`config.mk`:
```
export PLATFORM = ihp-sg13g2
export DESIGN_NAME = ebus_diag_reader
export DESIGN_NICKNAME = d
export VERILOG_FILES = /design/src/rtl/ebus_diag_reader.sv
export SDC_FILE = /design/constraint.sdc
export NUM_CORES = 1
export LEC_CHECK = 0
export ABC_AREA = 1
export BUFFER_PORTS_ARGS = -buffer_cell sg13g2_buf_4
export CAP_MARGIN = 15
export CORE_MARGIN = 20
export CORE_UTILIZATION = 35
export CTS_BUF_LIST = sg13g2_buf_8
export DETAILED_ROUTE_END_ITERATION = 8
export GPL_TIMING_DRIVEN = 0
export HOLD_SLACK_MARGIN = 0.02
export MAX_ROUTING_LAYER = Metal4
export SETUP_SLACK_MARGIN = 0.1
export SKIP_LAST_GASP = 1
export SLEW_MARGIN = 15
export SYNTH_ARGS = -nofsm -noshare
export SYNTH_HDL_FRONTEND = slang
export SYNTH_SLANG_ARGS = --single-unit
```
`constraint.sdc`:
```
create_clock -name eboxClk -period 3.7 [get_ports eboxClk]
set_input_delay 0.37 -clock eboxClk [delete_from_list [all_inputs] [get_ports eboxClk]]
set_output_delay 0.37 -clock eboxClk [all_outputs]
set_load 0.02 [all_outputs]
```
`src/rtl/ebus_diag_reader.sv`:
```
// EBUS diagnostic-read master: issues DIAG function 12x for one or all eight EDP
// sources, waits out the settle window, captures EBUS and returns it with parity.
module ebus_diag_reader #(
    parameter int SETTLE_CYCLES = 2,
    parameter int GRANT_TIMEOUT = 64
) (
    input  logic        eboxClk,
    input  logic        eboxReset,
    input  logic        reqValid,
    output logic        reqReady,
    input  logic [2:0]  reqSel,
    input  logic        reqBurst,
    output logic        ebusReq,
    input  logic        ebusGrant,
    output logic [8:0]  diagFunc,
    output logic        diagReadFunc12X,
    input  logic [0:35] EBUS,
    output logic        rspValid,
    input  logic        rspReady,
    output logic [0:35] rspData,
    output logic [2:0]  rspSel,
    output logic        rspParity,
    output logic        rspLast,
    output logic        rspError
);

    localparam logic [3:0] SETTLE_LAST  = 4'(SETTLE_CYCLES - 1);
    localparam logic [7:0] TIMEOUT_LAST = 8'(GRANT_TIMEOUT - 1);

    typedef enum logic [1:0] {IDLE, ARB, DRIVE, RESP} state_t;

    state_t      state_reg, state_next;
    logic [2:0]  sel_reg, sel_next;
    logic        burst_reg, burst_next;
    logic [3:0]  settle_reg, settle_next;
    logic [7:0]  timer_reg, timer_next;
    logic        ready_reg;
    logic [0:35] data_reg, data_next;
    logic [2:0]  rsp_sel_reg, rsp_sel_next;
    logic        parity_reg, parity_next;
    logic        last_reg, last_next;
    logic        error_reg, error_next;
    logic        accept;

    assign accept = reqValid && ready_reg;

    always_ff @(posedge eboxClk) begin
        if (eboxReset) begin
            state_reg   <= IDLE;
            sel_reg     <= '0;
            burst_reg   <= 1'b0;
            settle_reg  <= '0;
            timer_reg   <= '0;
            ready_reg   <= 1'b0;
            data_reg    <= '0;
            rsp_sel_reg <= '0;
            parity_reg  <= 1'b0;
            last_reg    <= 1'b0;
            error_reg   <= 1'b0;
        end else begin
            state_reg   <= state_next;
            sel_reg     <= sel_next;
            burst_reg   <= burst_next;
            settle_reg  <= settle_next;
            timer_reg   <= timer_next;
            ready_reg   <= (state_next == IDLE);
            data_reg    <= data_next;
            rsp_sel_reg <= rsp_sel_next;
            parity_reg  <= parity_next;
            last_reg    <= last_next;
            error_reg   <= error_next;
        end
    end

    always_comb begin
        state_next   = state_reg;
        sel_next     = sel_reg;
        burst_next   = burst_reg;
        settle_next  = settle_reg;
        timer_next   = timer_reg;
        data_next    = data_reg;
        rsp_sel_next = rsp_sel_reg;
        parity_next  = parity_reg;
        last_next    = last_reg;
        error_next   = error_reg;

        case (state_reg)
            IDLE: begin
                if (accept) begin
                    sel_next    = reqBurst ? 3'd0 : reqSel;
                    burst_next  = reqBurst;
                    timer_next  = '0;
                    settle_next = '0;
                    state_next  = ARB;
                end
            end
            ARB: begin
                if (ebusGrant) begin
                    settle_next = '0;
                    timer_next  = '0;
                    state_next  = DRIVE;
                end else if (timer_reg == TIMEOUT_LAST) begin
                    data_next    = '0;
                    parity_next  = 1'b0;
                    rsp_sel_next = sel_reg;
                    last_next    = 1'b1;
                    error_next   = 1'b1;
                    burst_next   = 1'b0;
                    state_next   = RESP;
                end else begin
                    timer_next = timer_reg + 8'd1;
                end
            end
            DRIVE: begin
                // A grant drop restarts settling; a long drop times out like ARB.
                if (!ebusGrant) begin
                    settle_next = '0;
                    if (timer_reg == TIMEOUT_LAST) begin
                        data_next    = '0;
                        parity_next  = 1'b0;
                        rsp_sel_next = sel_reg;
                        last_next    = 1'b1;
                        error_next   = 1'b1;
                        burst_next   = 1'b0;
                        state_next   = RESP;
                    end else begin
                        timer_next = timer_reg + 8'd1;
                    end
                end else begin
                    timer_next = '0;
                    if (settle_reg == SETTLE_LAST) begin
                        data_next    = EBUS;
                        parity_next  = ^EBUS;
                        rsp_sel_next = sel_reg;
                        last_next    = !burst_reg || (sel_reg == 3'd7);
                        error_next   = 1'b0;
                        state_next   = RESP;
                    end else begin
                        settle_next = settle_reg + 4'd1;
                    end
                end
            end
            RESP: begin
                if (rspReady) begin
                    if (last_reg) begin
                        state_next = IDLE;
                    end else begin
                        sel_next    = sel_reg + 3'd1;
                        timer_next  = '0;
                        settle_next = '0;
                        state_next  = ebusGrant ? DRIVE : ARB;
                    end
                end
            end
            default: state_next = IDLE;
        endcase
    end

    assign reqReady        = ready_reg;
    assign ebusReq         = (state_reg == ARB) || (state_reg == DRIVE) ||
                             ((state_reg == RESP) && burst_reg && (sel_reg != 3'd7));
    assign diagReadFunc12X = (state_reg == DRIVE);
    assign diagFunc        = (state_reg == DRIVE) ? {3'b001, 3'b010, sel_reg} : 9'd0;
    assign rspValid        = (state_reg == RESP);
    assign rspData         = data_reg;
    assign rspSel          = rsp_sel_reg;
    assign rspParity       = parity_reg;
    assign rspLast         = last_reg;
    assign rspError        = error_reg;

endmodule

```
**Yosys cells after proc, flatten, opt, wreduce, memory -nomap -nowiden**

Index checks and enable logic that the tools add are counted.
Widths: inputs -> output; s select.

- Add/sub/neg operators: 3
- $mul: 0
- Divide/modulo/power cells: 0
- $lt $le $gt $ge: 0
- Equal/unequal tests: 17
- Shift-type cells: 0
- Muxes and demuxes: 57
- Bitwise operators: 0
- Reduce and logical (&&, ||, !) cells: 19

Operators by type and width:

| operator | count |
|---|---|
| $mux 36 | 4 |
| $pmux 36 s2 | 1 |
| $mux 8 | 5 |
| $reduce_xor 36->1 | 1 |
| $mux 3 | 8 |
| $mux 4 | 6 |
| $pmux 8 s3 | 1 |
| $mux 2 | 8 |
| $pmux 4 s4 | 1 |
| $mux 1 | 15 |
| $pmux 3 s2 | 2 |
| $reduce_and 4->1 | 3 |
| $ne 2x2->1 const B | 5 |
| $ne 3x3->1 const B | 3 |
| $add 8x1->8 const B | 1 |
| $eq 8x6->1 const B | 1 |
| $pmux 1 s2 | 4 |
| $pmux 2 s4 | 1 |
| $mux 7 | 1 |
| $reduce_bool 2->1 | 3 |
| $reduce_and 5->1 | 1 |
| $add 4x1->4 const B | 1 |
| $eq 2x2->1 const B | 2 |
| $eq 4x1->1 const B | 1 |
| other kinds (11) | 17 |

- Register bits: 61
- Bits in latches: 0
- Memory bits (writable): 0
- ROM bits: 0
- Bits of input ports: 45
- Word-level logic and storage cells: 107
- Memories: 0

**Logic depth before layout (Yosys ltp)**

- Depth after elaboration: 5
- Gate-level depth with buffers: 13

**Worst setup path after synthesis**

Ideal clock, no wire load.

- Kind: reg2reg
- Start point: register state_reg[1]
- End point: register data_reg (netlist bit rspData[29])
- Library setup time: 0.122 ns
- Arrival: 1.115 ns
- Data required time: 3.578 ns
- Slack: 2.463 ns
- Stages on the path, launching flop included: 11
- Path buffers: 2
- Cell sequence: dfrbpq_1 -> inv_1 -> nor2_2 -> inv_1 -> nor2_1 -> inv_1 -> nor2_2 -> buf_2 -> buf_2 -> a22oi_1 -> nor2_1

- Cells in the longest elaborated chain, start to end: 3
- Elaborated cells between the ends (all ways): 7
- Those cells by class: eq/ne: 4; mux: 1; reduce/logical: 2

Ends and longest elaborated chain:

| what | line | text |
|---|---|---|
| start, declared | 32 | `state_t state_reg, state_next;` |
| start signal, assigned | 61 | `state_reg <= state_next;` |
| $eq 2x2->1 (*) | - |  |
| via diagReadFunc12X | 16 | `output logic diagReadFunc12X,` |
| $ne 3x2->1 (no line) / $reduce_bool 2->1 (equally long branches) | - |  |
| $reduce_and 3->1 (no line) | - |  |
| end signal, assigned | 67 | `data_reg <= data_next;` |
| end, declared | 38 | `logic [0:35] data_reg, data_next;` |

The timed path passes the listed nets; every way through them passes the cells marked *.
A chain may end at the register's enable or synchronous reset.

**Final worst setup path**

- Start point: register state_reg[1]
- End point: register data_reg (netlist bit rspData[30])

- Cells in the longest elaborated chain, start to end: 3
- Elaborated cells between the ends (all ways): 7
- Those cells by class: eq/ne: 4; mux: 1; reduce/logical: 2

Ends and longest elaborated chain:

| what | line | text |
|---|---|---|
| $eq 2x2->1 / $eq 2x1->1 (equally long branches) | 87 | `case (state_reg)` |
| $ne 3x2->1 (no line), or another cell as far along | - |  |
| $reduce_and 3->1 (no line) | - |  |

Parallel ways exist; a longest one is shown, timed or not.

==> summary.md <==
| Metric | Value |
|---|---|
| Outcome | finished with violations |
| Failing checks | fanout limit |
| Placer Congestion | 0.673 |
| I/O Buffers | 95 |
| Post-Synthesis Cells | 363 |
| WL/cell | 24.4 um |
| Max Root-Sink Buffers | 2 |
| Largest family of logic cells by synthesized area | simple AND/OR/NAND/NOR gates |
| I/O pin count | 100 |
| Area leader, netlist | dfrbpq_1 |
| Final nets | 599 |
| Total grt overflow | 0 |
| Compound-Gate Fraction of Synth Area | 0.149 |
| Vias in the first global route | 3060 |
| Largest net degree at the start of global routing | 17 |
| DRC viols | 0 |
| Pwr Density | 198 mW/mm^2 |
| Yosys reg bits | 61 |
| Max rail drop VDD | 11200 uV |
| DRT Wirelength | 13500 um |
| Achievable Freq | 542 MHz |
| Die Area | 0.0286 sq mm |
| Mux share of post-synthesis cell area | 0 |
| Critical Path RT | 3800 ps |
| Final setup viols | 0 |
| Top cell type's share of synthesized area | 0.513 |
| CP startpoint kind | flip-flop |
| Inserted Diodes | 0 |
| HP Class | flip-flop to flip-flop |
| Leakage power | 543 nW |
| Share of cells above drive strength 1 | 0.240 |
| Worst Min Path Start | rspSel[2] |
| Syn Area/Cell | 16.1 sq um |
| Row Count | 33 |
| Post-synthesis xor/xnor area fraction | 0.0847 |
| Yosys cell types | 28 |
| Critical R2R Launch | state_reg[1] |
| Max_slew headroom | 0.869 |
| Die span in y | 169 um |
| Number of H-tree levels | 4 |
| Via-to-Cell Ratio | 5.30 |
| Setup repair after global routing missed its margin | false |
| Clock transition at path regs | 30 ps |
| Num CTS Buffers | 17 |
| Slew Viols, Final | 0 |
| Final worst path period need | 1840 ps |
| Worst-margin pin slew | 329 ps |
| Core area | 0.0160 sq mm |
| DR vias | 2942 |
| Max-fanout violation count | 1 |
| Taps Inserted | 0 |
| Initial core utilization | 0.363 |
| Sequential area share after synthesis | 0.513 |
| Top post-synthesis cells by area | dfrbpq_1, a22oi_1, nor2_1 |
| CTS tree | done |
| Crit. End Element | flip-flop |
| Initial antenna violation count | 0 |
| Worst-path fanout max | 8 |
| Critical path class | flip-flop to flip-flop |
| Die W | 169 um |
| Max Cap Viol | 0 |
| Setup Skew | 3.78 ps |
| Dpl hpwl | 11200 um |
| Max reg flops | 36 |
| First-pass GRT wire length | 20700 um |
| Main synth FF type | dfrbpq_1 |
| Iter 0 DRT Violations | 147 |
| CP arrival | 1940 ps |
| Post_cts resized | 0 |
| Setup bufs post-CTS | 0 |
| Synth warnings | 1 |
| Antenna viol nets, final | 0 |
| Root Driver | buf_8 |
| CTS sink count | 61 |
| Synthesized cell area | 0.00583 sq mm |
| Clock Latency Late Sink | 230 ps |
| Final Hold Vio Count | 0 |
| Total track usage | 0.0920 |
| Hold slack final | 291 ps |
| Area grow syn2layout | 40.4% |
| Crit share post-route | 0.499 |
| Critical path launch point | state_reg[1] |
| Simple-gate portion of the synthesized area | 0.171 |
| Count leader, synth | dfrbpq_1 |
| CTS Hold Bufs | 0 |
| Most frequent cells after synthesis | dfrbpq_1, nor2_1, a22oi_1 |
| Setup TNS | 0 ps |
| Drt first pass iters | 4 |
[through the flow]
stage	util	instances	setup WS, ps	area, sq um	total power, W
2_1_floorplan	-	426	2460	6290	0.00103
3_3_place_gp	0.478	521	2170	7670	0.00109
3_5_place_dp	0.484	535	1860	7770	0.00110
4_1_cts	0.510	555	1840	8190	0.00163
5_1_grt	0.510	555	1650	8190	0.00168
6_report	0.510	555	1860	8190	0.00162
[path summary, 6_finish.rpt]
kind	endpoint	cells past startpoint	slack, ps
setup / recovery	rspData[30]	12	1860
hold / removal	rspSel[2]	2	290
setup reg to reg	rspData[30]	12	1860
hold reg to reg	rspSel[2]	2	290
[power breakdown]
| group | internal [W] | switching (W) | total (W) |
|---|---|---|---|
| sequential | 0.000909 | 0.00000777 | 0.000916 |
| clock | 0.000336 | 0.000196 | 0.000533 |
| combinational | 0.0000764 | 0.0000946 | 0.000171 |
| total | 0.00132 | 0.000299 | 0.00162 |
[logic make-up after synthesis]
| kind of cell | Yosys count |
|---|---|
| other cells | 2 |
| compound gates | 85 |
| xor+xnor | 34 |
| buf+inv | 57 |
| flops | 61 |
| simple gates | 124 |
[cell usage in the layout, fill, tap and decap left out, drive strengths merged]
| cell type | n |
|---|---|
| buf | 147 |
| dfrbpq | 61 |
| tiehi | 61 |
| nor2 | 52 |
| nand2 | 40 |
| inv | 39 |
| a22oi | 38 |
| a21oi | 30 |
| xnor2 | 25 |
| o21ai | 13 |
| nand3 | 12 |
| nor3 | 12 |
| xor2 | 9 |
| a221oi | 4 |
| tielo | 4 |
| nor2b | 4 |
| nand2b | 3 |
| and2 | 1 |
[final cells by class]
type	instances	area [sq um]
multi-input cells	243	2360
plain buffers	21	259
repair buffers	109	1480
fillers	932	7860
clock buffers	17	401
clock inverters	3	16.3
flip-flops and latches	61	2990
tie cells	65	472
inverters	36	205
[worst max-delay path, cell delays in order, from the launching register on]
cell and delay (ps):
dfrbpq_1 210, inv_1 50, nor2_2 120, inv_1 120, nor2_1 150, inv_1 100
nor2_2 130, buf_2 120, buf_1 190, buf_2 140, buf_1 190, a22oi_1 120
nor2_1 70
[layer usage]
metal   wire [um]  global-route usage  up-vias
Metal5          0                   -        -
Metal3       6180               0.104       51
Metal4        254                   0        0
Metal1          -                   -     1581
Metal2       7090               0.168     1310
No activity file was read; power rests on OpenSTA's default activity.
